--- src/rtl/instr_fetch_unit_if.sv ---
// Memory read bus between the fetch unit (master) and instruction memory (slave).
// Level-held read request with a one-cycle data-valid strobe; no other flow control.
interface instr_fetch_unit_if #(
  parameter int WORD_W = 16
);
  logic              readM;
  logic [WORD_W-1:0] address;
  logic              inputReady;
  logic [WORD_W-1:0] data;

  modport master (
    output readM,
    output address,
    input  inputReady,
    input  data
  );

  modport slave (
    input  readM,
    input  address,
    output inputReady,
    output data
  );
endinterface

--- src/rtl/instr_fetch_unit.sv ---
// Instruction fetch: holds PC/IR, issues one memory read per fetch_req, abandons after TIMEOUT wait cycles.
// readM from the request edge until inputReady; instr_valid the cycle after data; requests during WAIT dropped.
module instr_fetch_unit #(
  parameter int WORD_W  = 16,
  parameter int TIMEOUT = 8
) (
  input  logic                clk,
  input  logic                reset_n,
  input  logic                fetch_req,
  input  logic                pc_load,
  input  logic [WORD_W-1:0]   pc_in,
  instr_fetch_unit_if.master  mem,
  output logic [WORD_W-1:0]   pc,
  output logic                instr_valid,
  output logic                busy,
  output logic                fetch_err,
  output logic [3:0]          opcode,
  output logic [1:0]          rs,
  output logic [1:0]          rt,
  output logic [1:0]          rd,
  output logic [5:0]          func,
  output logic [7:0]          imm,
  output logic [11:0]         target
);

  localparam int CNT_W = (TIMEOUT < 2) ? 1 : $clog2(TIMEOUT);

  typedef enum logic {IDLE = 1'b0, WAIT = 1'b1} state_t;

  state_t             state, state_nxt;
  logic [WORD_W-1:0]  ir, ir_nxt;
  logic [WORD_W-1:0]  pc_nxt;
  logic [CNT_W-1:0]   cnt, cnt_nxt;
  logic               pend_vld, pend_vld_nxt;
  logic [WORD_W-1:0]  pend_pc, pend_pc_nxt;
  logic               iv_nxt, err_nxt;
  logic               redirect;
  logic [WORD_W-1:0]  redirect_pc;

  // A pc_load on the completing edge is the newest redirect, so it beats the pending one.
  assign redirect    = pend_vld | pc_load;
  assign redirect_pc = pc_load ? pc_in : pend_pc;

  always_comb begin
    state_nxt    = state;
    pc_nxt       = pc;
    ir_nxt       = ir;
    cnt_nxt      = cnt;
    pend_vld_nxt = pend_vld;
    pend_pc_nxt  = pend_pc;
    iv_nxt       = 1'b0;
    err_nxt      = fetch_err;
    case (state)
      IDLE: begin
        if (pc_load) pc_nxt = pc_in;
        if (fetch_req) begin
          state_nxt = WAIT;
          cnt_nxt   = '0;
        end
      end
      WAIT: begin
        if (pc_load) begin
          pend_vld_nxt = 1'b1;
          pend_pc_nxt  = pc_in;
        end
        if (mem.inputReady) begin
          state_nxt    = IDLE;
          ir_nxt       = mem.data;
          pc_nxt       = redirect ? redirect_pc : pc + WORD_W'(1);
          pend_vld_nxt = 1'b0;
          iv_nxt       = 1'b1;
        end else if (cnt == CNT_W'(TIMEOUT - 1)) begin
          state_nxt    = IDLE;
          pc_nxt       = redirect ? redirect_pc : pc;
          pend_vld_nxt = 1'b0;
          err_nxt      = 1'b1;
        end else begin
          cnt_nxt = cnt + CNT_W'(1);
        end
      end
      default: state_nxt = IDLE;
    endcase
  end

  always_ff @(posedge clk or negedge reset_n) begin
    if (!reset_n) begin
      state       <= IDLE;
      pc          <= '0;
      ir          <= '0;
      cnt         <= '0;
      pend_vld    <= 1'b0;
      pend_pc     <= '0;
      instr_valid <= 1'b0;
      fetch_err   <= 1'b0;
      mem.readM   <= 1'b0;
      busy        <= 1'b0;
    end else begin
      state       <= state_nxt;
      pc          <= pc_nxt;
      ir          <= ir_nxt;
      cnt         <= cnt_nxt;
      pend_vld    <= pend_vld_nxt;
      pend_pc     <= pend_pc_nxt;
      instr_valid <= iv_nxt;
      fetch_err   <= err_nxt;
      mem.readM   <= (state_nxt == WAIT);
      busy        <= (state_nxt == WAIT);
    end
  end

  // PC only moves on leaving WAIT, so it is stable for the whole read.
  assign mem.address = pc;

  assign opcode = ir[15:12];
  assign rs     = ir[11:10];
  assign rt     = ir[9:8];
  assign rd     = ir[7:6];
  assign func   = ir[5:0];
  assign imm    = ir[7:0];
  assign target = ir[11:0];

endmodule

--- src/flat_wrapper.sv ---
// flat-port wrapper written by rule: the top's interface ports become plain ports
module instr_fetch_unit_flat 
#(
  parameter int WORD_W  = 16,
  parameter int TIMEOUT = 8
)
  (clk, reset_n, fetch_req, pc_load, pc_in, pc, instr_valid, busy, fetch_err, opcode, rs, rt, rd, func, imm, target, mem_readM, mem_address, mem_inputReady, mem_data);
  instr_fetch_unit_if #(.WORD_W(WORD_W)) mem_i ();
  input  logic clk;
  input  logic reset_n;
  input  logic fetch_req;
  input  logic pc_load;
  input  logic [WORD_W-1:0] pc_in;
  output logic [WORD_W-1:0] pc;
  output logic instr_valid;
  output logic busy;
  output logic fetch_err;
  output logic [3:0] opcode;
  output logic [1:0] rs;
  output logic [1:0] rt;
  output logic [1:0] rd;
  output logic [5:0] func;
  output logic [7:0] imm;
  output logic [11:0] target;
  output wire logic [$bits(mem_i.readM)-1:0] mem_readM;
  output wire logic [$bits(mem_i.address)-1:0] mem_address;
  input wire logic [$bits(mem_i.inputReady)-1:0] mem_inputReady;
  input wire logic [$bits(mem_i.data)-1:0] mem_data;
  assign mem_readM = mem_i.readM;
  assign mem_address = mem_i.address;
  assign mem_i.inputReady = mem_inputReady;
  assign mem_i.data = mem_data;
  instr_fetch_unit #(.WORD_W(WORD_W), .TIMEOUT(TIMEOUT)) u_core (.clk(clk), .reset_n(reset_n), .fetch_req(fetch_req), .pc_load(pc_load), .pc_in(pc_in), .mem(mem_i), .pc(pc), .instr_valid(instr_valid), .busy(busy), .fetch_err(fetch_err), .opcode(opcode), .rs(rs), .rt(rt), .rd(rd), .func(func), .imm(imm), .target(target));
endmodule
--- config.mk ---
export PLATFORM = asap7
export DESIGN_NAME = instr_fetch_unit_flat
export DESIGN_NICKNAME = d
export VERILOG_FILES = /design/src/rtl/instr_fetch_unit_if.sv /design/src/rtl/instr_fetch_unit.sv /design/src/flat_wrapper.sv
export SDC_FILE = /design/constraint.sdc
export NUM_CORES = 1
export LEC_CHECK = 0
export CORE_AREA = 1.2 1.2 14.3 14.5
export CORNER = BC
export DETAILED_ROUTE_END_ITERATION = 8
export DIE_AREA = 0 0 15.5 15.7
export DONT_BUFFER_PORTS = 1
export SLEW_MARGIN = 30
export SYNTH_ARGS = -nofsm -noshare
export SYNTH_HDL_FRONTEND = slang
export SYNTH_SLANG_ARGS = --single-unit
--- constraint.sdc ---
# times in ps, capacitances in fF
create_clock -name clk -period 220 [get_ports clk]
set_input_delay 33 -clock clk [delete_from_list [all_inputs] [get_ports clk]]
set_output_delay 33 -clock clk [all_outputs]
set_load 2 [all_outputs]
==> impl_metrics.tcl, run 1 <==
set metrics [dict create \
    cts_max_path_buffers 2 \
    crit_type "flip-flop to flip-flop" \
    cts_sinks 55 \
    finalClockSkew_ps 3.051 \
    hpwlAfterDp_um 804.2 \
    row_count 48 \
    drt_wl_total_um 1121 \
    swShare_pct 38.90 \
    groute.usage.overall_pct 5.577 \
    ys_seq_elements 55 \
    p_per_area_nw_per_um2 23710 \
    cts_max_level 2 \
    grt_overflow 0 \
    placed_cells 469 \
    worst_pin_slew_ps 187.3 \
    clock_power_share_pct 17.0 \
    cts_buffers 5 \
    status "complete, no violations" \
    period_minus_slack_ps 210.4 \
    cp_cell_sequence "OR5x1 -> OR2x6 -> OR3x1 -> XNOR2x1 -> OA211x2" \
    io_pins 109 \
    gp_congestion 0.5605 \
    grt_max_degree 56 \
    drtIter0Drc 71 \
    setup_tns_ps 0 \
    cts_resized 0 \
    setup_slack_ps 9.557 \
    fin_cells 540 \
    power_frac_seq_pct 41.3 \
    synthFlopType "DFFASRHQNx1" \
    yosysUniqueCellTypes 35 \
    p_int_mw 0.7933 \
    grt_pass1_vias 3377 \
    setup_viol 0 \
    antenna_left 0 \
    slew_headroom_pct 41.46 \
    crit_slowest_cell "OR5x1" \
    comb_power_share_pct 41.7 \
    cts-root-buf "BUFx4" \
    power.leakage_nw 23.85 \
    post-place-ws_ps 16.54 \
    die-area_um2 243.4 \
    yosysSeqAreaShare_pct 44.49 \
    synth.avg_cell_area_um2 0.1305 \
    vias_per_cell 6.541 \
    diodes 0 \
    drcViolationCount 0 \
    portBuffers 0 \
    min_period_over_period_pct 95.66 \
    finalPower_mw 1.298 \
    crit_required_ps 252 \
    critPathMaxFanout 9 \
    start_util_pct 27.78 \
    finalMaxSlewViolations 0 \
    final_nets 480 \
    num_vias 3532 \
    fin_area_um2 54.76 \
    grt_first_pass_wirelength_um 1728 \
    wl_per_cell_um 2.076 \
    final_util_pct 32.47 \
    start_kind "flip-flop" \
    dr.pass1.iters 4 \
    drive_gt1_share_pct 28.60 \
    die_w_um 15.50 \
    core_area_um2 168.7 \
    clk_latency_ps 45 \
    hold_class "input port to flip-flop" \
    endpoint_kind "flip-flop" \
    netSwitchingPower_mw 0.5051 \
    clkSlewWorstSetupHoldPaths_ps 23 \
    path_buf_inv 0 \
    max_cap_viol_count 0 \
    tritoncts "done" \
    die_h_um 15.70 \
    ir_worst_vdd_mv 3.746 \
    hold_slack_ps 1.418 \
    crit_arrival_ps 242 \
    yosysWarnings 1 \
    dpl_cell_area_um2 49.24 \
    worst_path_dominant_cell_family "simple AND/OR/NAND/NOR gates" \
    hold_violations 0 \
    max_stage_delay_ps 56 \
    rsz0062_at_grt "no" \
    syn_to_final_growth_pct 16.86 \
    max_freq_mhz 4752 \
    synthesis.area_um2 46.86 \
    synthCells 359 \
    synthArstFlopShare_pct 100.0 \
]
==> cells in the mapped netlist (4+ instances only) <==
cell type	number	share of area, %
AO21x1	50	9.3
OA211x2	4	1.0
AO32x1	6	1.5
OR2x2	7	1.3
INVx1	52	4.9
OR3x1	14	2.6
AND2x2	5	0.93
OA21x2	12	2.6
BUFx2	51	7.9
DFFASRHQNx1	55	44
AND3x1	11	2.1
NAND2x1	8	1.5
AOI21x1	4	1.0
AO22x1	8	2.2
NOR2x1	33	6.2
AO221x1	5	1.6
==> final timing paths <==
check / from / endpoint / slack, ps / cells after the start
min in group asynchronous: reset_n / u_core.pend_pc[6] / 22 / 1
min: pc_in[14] / u_core.pend_pc[14] / 1 / 2
max: u_core.mem.address[4] / u_core.mem.address[15] / 10 / 5
max in group asynchronous: reset_n / u_core.ir[15] / 160 / 1
max reg2reg: u_core.mem.address[4] / u_core.mem.address[15] / 10 / 5
min reg2reg: u_core.fetch_err / u_core.fetch_err / 38 / 1
==> cell usage in the layout (no fill, tap or decap), types with 8 or more instances in the layout <==
cell	count
BUFx2	64
BUFx3	15
AND3x1	11
OR3x1	14
NAND2x1	8
INVx1	52
OA21x2	12
TIEHIx1	55
AO22x1	8
AO21x1	50
NOR2x1	33
DFFASRHQNx1	55
==> area by class of cell <==
cell class / instances / area (um^2)
timing repair buffer: 79 / 6.051
inverter: 54 / 2.391
fill: 822 / 113.9
tap: 96 / 2.799
tie: 55 / 2.406
sequential: 55 / 20.85
multi-input combinational: 193 / 19.33
clock buffer: 8 / 0.9331
==> cell families after synthesis <==
family | synth area share [%]
and+or+nand+nor | 17.49
other | 0.09334
xor gates and xnor gates | 0.3734
buffers and inverters | 14.16
DFF | 44.49
AOI/OAI and AO/OA | 23.40
==> power by group through the flow <==
stage / Combinational (mW) / Sequential, mW / Clock (mW)
final: 0.542 / 0.536 / 0.221
after global placement: 0.472 / 0.544 / 0
after CTS: 0.543 / 0.536 / 0.225
after floorplan: 0.484 / 0.541 / 0
after detailed placement: 0.476 / 0.545 / 0
after global routing: 0.569 / 0.542 / 0.237
==> routing by layer <==
metal | wire (um) | track usage, %
M2 | 391 | 11.47
M3 | 561 | 11.30
M4 | 99 | 1.869
M5 | 69 | 2.561
M6 | 0 | 0
M7 | 0 | 0
==> repair_timing <==
action                                  in CTS  in global routing
endpoints found under the hold margin       92                  3
hold buffers                                60                  3
setup buffers                                0                  0
endpoints found under the setup margin       0                  0
==> state kept, by name, summed over array words and instances (netlist names) <==
name / cells
u_core.fetch_err: 1
u_core.mem.address: 16
u_core.mem.readM: 1
u_core.pend_vld: 1
u_core.cnt: 3
u_core.pend_pc: 16
u_core.instr_valid: 1
u_core.ir: 16
(Power assumes the default switching activity.)
==> run 2: changes to the inputs <==
Settings changed: CORE_AREA 1.2 1.2 14.3 14.5 to 1.2 1.2 9.8 10, DIE_AREA 0 0 15.5 15.7 to 0 0 11 11.2, PLACE_DENSITY from default to 0.83.
Clock period 220 ps to 270 ps, I/O delays scaled along.
==> run 2 against run 1 <==
Clock skew grew 1.7 ps; first-iteration DRC count increased by 23%; utilization rose by 36 points; clock-buffer cell count fell by 1; worst setup slack improved by 32 ps; hold slack improved by 1.8 ps; global-route usage is 3.8 points higher; die area shrank 49%; fmax shrank 7.8%; largest cell class unchanged; largest power group is now sequential cells.
==> impl_metrics.tcl, run 2 (same netlist as run 1, synthesis figures left out) <==
set metrics [dict create \
    status "complete, no violations" \
    vias_per_cell 7.217 \
    post-place-ws_ps 51.17 \
    crit_type "flip-flop to flip-flop" \
    hold_slack_ps 3.251 \
    clock_power_share_pct 15.9 \
    cts_buffers 5 \
    p_int_mw 0.5784 \
    rsz0062_at_grt "no" \
    final_cell_mix "DFFASRHQNx1 (55), TIEHIx1 (55), INVx1 (52)" \
    antenna_left 0 \
    drive_gt1_share_pct 21.14 \
    cts_max_level 2 \
    max_freq_mhz 4383 \
    grt_first_pass_wirelength_um 1501 \
    grt_use_m3_pct 18.99 \
    start_util_pct 63.57 \
    comb_power_share_pct 38.2 \
    fin_cells 466 \
    hold_depth 2 \
    netSwitchingPower_mw 0.3947 \
    syn_to_final_growth_pct 7.468 \
    worst_path_dominant_cell_family "flip-flops" \
    finalClockSkew_ps 4.714 \
    die_w_um 11 \
    grt_overflow 0 \
    rr_endpoint "u_core.mem.address[13]" \
    finalMaxSlewViolations 0 \
    use_m4_pct 4.231 \
    hold_violations 0 \
    grt_pass1_vias 3037 \
    cts_setup_buffers 0 \
    hpwlAfterDp_um 675.9 \
    crit_slowest_cell "DFFASRHQNx1" \
    reg2reg_from "u_core.mem.readM" \
    setup_viol 0 \
    power.leakage_nw 21.44 \
    final_nets 438 \
    gp_congestion 0.5733 \
    clkSlewWorstSetupHoldPaths_ps 35 \
    crit_arrival_ps 258 \
    setup_slack_ps 41.83 \
    cts-root-buf "BUFx2" \
    drtIter0Drc 87 \
    worst_pin_slew_ps 205.6 \
    power_frac_seq_pct 45.9 \
    portBuffers 0 \
    tritoncts "done" \
    max_stage_delay_ps 76 \
    diodes 0 \
    top_usage_layer "M2" \
    rr_worst_depth 5 \
    io_pins 109 \
    setup_tns_ps 0 \
    swShare_pct 40.56 \
    drt_wl_total_um 946 \
    dr.pass1.iters 4 \
    grt_max_degree 56 \
    critPathLaunch "u_core.mem.readM" \
    hold_class "input port to flip-flop" \
    reg2reg_slack_ps 42 \
    num_vias 3363 \
    period_minus_slack_ps 228.2 \
    clk_latency_ps 43 \
    min_period_over_period_pct 84.51 \
    endpoint_kind "flip-flop" \
    core_area_um2 73.72 \
    final_util_pct 68.31 \
    die_h_um 11.20 \
    ir_worst_vdd_mv 4.892 \
    min_to "u_core.pend_pc[12]" \
    placed_cells 425 \
    cts_max_path_buffers 2 \
    path_buf_inv 0 \
    row_count 32 \
    crit_required_ps 299 \
    use_m2_pct 19.50 \
    cts_sinks 55 \
    holdCritStartpoint "pc_in[12]" \
    wl_per_cell_um 2.030 \
    drcViolationCount 0 \
    dpl_cell_area_um2 47.20 \
    slew_headroom_pct 35.75 \
    die-area_um2 123.2 \
    max_cap_viol_count 0 \
    fin_area_um2 50.36 \
    finalPower_mw 0.9731 \
    groute.usage.overall_pct 9.412 \
    start_kind "flip-flop" \
    p_per_area_nw_per_um2 19320 \
    cp_cell_sequence "NOR2x1 -> AND2x2 -> AO21x1 -> OR2x2 -> AO32x1" \
    critPathMaxFanout 17 \
]
run 2: worst max-delay path by stage:
stage,to,slack (ps),cells after the start
after CTS,u_core.mem.address[13],46,5
after detailed placement,u_core.mem.address[15],51,5
after global placement,u_core.mem.address[15],53,5
after floorplan,u_core.mem.address[10],78,6
after global routing,u_core.mem.address[13],38,5
final,u_core.mem.address[13],42,5
run 2: cell type report:
| cell class | count | area [um^2] |
|---|---|---|
| Sequential cell | 55 | 20.85 |
| Tap cell | 64 | 1.866 |
| Multi-Input combinational cell | 193 | 19.33 |
| Inverter | 54 | 2.391 |
| Tie cell | 55 | 2.406 |
| Clock inverter | 1 | 0.08748 |
| Timing Repair Buffer | 37 | 2.756 |
| Clock buffer | 7 | 0.6707 |
| Fill cell | 379 | 23.36 |
run 2: repair_timing:
action,in CTS,in global routing
resized for setup,0,0
hold buffers,29,4
hold endpoints to repair,84,5
run 2: power by group through the flow:
stage	sequential, mW	combinational, mW	clock (mW)
6_report	0.447	0.371	0.155
5_1_grt	0.451	0.391	0.163
4_1_cts	0.446	0.371	0.156
3_5_place_dp	0.453	0.354	0
3_3_place_gp	0.451	0.351	0
2_1_floorplan	0.441	0.394	0
run 2: routing by layer:
layer | part of all wire (%) | up-vias | wire length, um
M6 | 0 | 0 | 0
M7 | 0 | - | 0
M5 | 6.2 | 0 | 59
M3 | 48 | 293 | 452
M1 | - | 1194 | -
M4 | 14 | 95 | 137
M2 | 31 | 1781 | 297
==> run 3: changes to the inputs <==
Settings changed: CORE_AREA 1.2 1.2 9.8 10 to 1.2 1.2 10.4 10.6, DIE_AREA 0 0 11 11.2 to 0 0 11.6 11.8, PLACE_DENSITY 0.83 to 0.77.
Clock period 270 ps to 186 ps, I/O delays scaled along.
==> run 3 against run 2 <==
Clock-buffer cell count is 1 lower; the run now ends with negative setup slack unresolved; total power up 55%; utilization down 0.77 points; clock skew is 0.25 ps lower; first-iteration DRC count rose by 70%; global-route usage is 0.21 points lower; fmax increased by 20%; cell area is 12% higher; via count up 10%; largest power group is now combinational cells.
==> impl_metrics.tcl, run 3 (same netlist as run 1, synthesis figures left out) <==
set metrics [dict create \
    cts_max_path_buffers 2 \
    netSwitchingPower_mw 0.6014 \
    start_util_pct 55.93 \
    cts-root-buf "BUFx2" \
    endpoint_kind "flip-flop" \
    vias_per_cell 6.843 \
    portBuffers 0 \
    cts_max_level 2 \
    die_w_um 11.60 \
    tritoncts "done" \
    crit_arrival_ps 220 \
    power_frac_seq_pct 41.1 \
    antenna_left 0 \
    status "finished with violations" \
    critPathMaxFanout 9 \
    final_cell_mix "BUFx2 (79), DFFASRHQNx1 (55), TIEHIx1 (55)" \
    drt_wl_total_um 1031 \
    final_nets 510 \
    crit_type "flip-flop to flip-flop" \
    start_kind "flip-flop" \
    slew_headroom_pct 42.92 \
    wl_per_cell_um 1.906 \
    grt_overflow 0 \
    max_cap_viol_count 0 \
    syn_to_final_growth_pct 20.75 \
    worst_pin_slew_ps 182.6 \
    dpl_cell_area_um2 50.07 \
    crit_required_ps 216 \
    cts_buffers 5 \
    grt_max_degree 56 \
    post-place-ws_ps 2.563 \
    drcViolationCount 0 \
    num_vias 3702 \
    min_period_over_period_pct 101.8 \
    swShare_pct 39.83 \
    hpwlAfterDp_um 724.6 \
    hold_violations 0 \
    finalMaxSlewViolations 0 \
    grt_first_pass_wirelength_um 1627 \
    fillers 446 \
    max_freq_mhz 5280 \
    layout_commonest_cell "BUFx2" \
    setup_viol 5 \
    finalClockSkew_ps 4.465 \
    setup_slack_ps -3.407 \
    groute.usage.overall_pct 9.198 \
    ir_worst_vdd_mv 5.797 \
    hold_class "input port to flip-flop" \
    multiInputGateArea_um2 19.60 \
    die_h_um 11.80 \
    diodes 0 \
    core_area_um2 83.78 \
    final_util_pct 67.54 \
    violations "negative setup slack" \
    die-area_um2 136.9 \
    p_int_mw 0.9085 \
    fin_area_um2 56.59 \
    p_per_area_nw_per_um2 26680 \
    comb_power_share_pct 46.9 \
    drtIter0Drc 148 \
    rsz0062_at_grt "yes" \
    seq_area_um2 20.85 \
    clk_latency_ps 43 \
    power.leakage_nw 26.45 \
    clkSlewWorstSetupHoldPaths_ps 34 \
    gp_congestion 0.5745 \
    drive_gt1_share_pct 33.62 \
    period_minus_slack_ps 189.4 \
    io_pins 109 \
    grt_pass1_vias 3437 \
    clock_power_share_pct 12.0 \
    cts_sinks 55 \
    dr.pass1.iters 4 \
    setup_tns_ps -8.395 \
    row_count 34 \
]
-- run 3: cell count changes in the layout (fill, tap and decap cells not counted), moves of 2 or more --
cell	before	now
BUFx2	39	79
BUFx3	4	29
BUFx6f	0	6
AND2x2	5	3
AND2x4	0	2
-- run 3: final cells by class --
cell class,count,share of cell area (%)
sequential,55,36.85
clock buffer,6,0.7730
tie,55,4.251
timing repair buffer,109,15.64
inverter,54,4.226
multi-input combinational,193,34.63
clock inverter,1,0.1288
tap,68,3.504
-- run 3: power by group through the flow --
stage	Sequential [mW]	Clock, mW	Combinational [mW]
floorplan	0.640	0	0.572
global placement	0.629	0	0.616
detailed placement	0.631	0	0.621
CTS	0.620	0.185	0.699
global route	0.627	0.193	0.740
finish	0.620	0.181	0.709
-- run 3: worst paths after layout --
check,to,start,depth (start not counted),slack [ps]
max,u_core.mem.address[15],u_core.mem.address[4],6,-3
min,u_core.mem.address[10],pc_in[10],2,2
max reg2reg,u_core.mem.address[15],u_core.mem.address[4],6,-3
min reg2reg,u_core.fetch_err,u_core.fetch_err,1,39
max in group asynchronous,u_core.mem.readM,reset_n,1,130
min in group asynchronous,u_core.mem.address[7],reset_n,1,15
-- run 3: metrics by stage --
| step | power [mW] | hold slack [ps] | std cells |
|---|---|---|---|
| 6_report | 1.510 | 2.036 | 541 |
| 5_1_grt | 1.560 | 0.2912 | 541 |
| 4_1_cts | 1.504 | 0.1533 | 537 |
| 3_5_place_dp | 1.251 | 12.44 | 457 |
| 3_3_place_gp | 1.245 | 12.36 | 457 |
| 2_1_floorplan | 1.212 | 11.00 | 413 |
-- run 3: metal layers --
layer  track usage (%)  up-vias  wire [um]
M1                   -     1338          -
M2               19.09     1961        329
M3               19.77      309        519
M4               3.096       94        128
M5               2.919        0         53
M6                   0        0          0
M7                   0        -          0
-- run 3: critical path, stage by stage, from the launching register on --
cell,delay (ps)
DFFASRHQNx1,48
OR5x1,36
BUFx6f,17
OR2x6,20
OR3x1,25
XNOR2x1,10
OA211x2,21
-- run 3: timing repair --
item,in CTS,in global routing
cloned,0,0
pin swaps,2,6
hold buffers,70,3
setup buffers,3,1
endpoints found under the setup margin,9,36
gates resized for setup,2,8
endpoints found under the hold margin,101,3
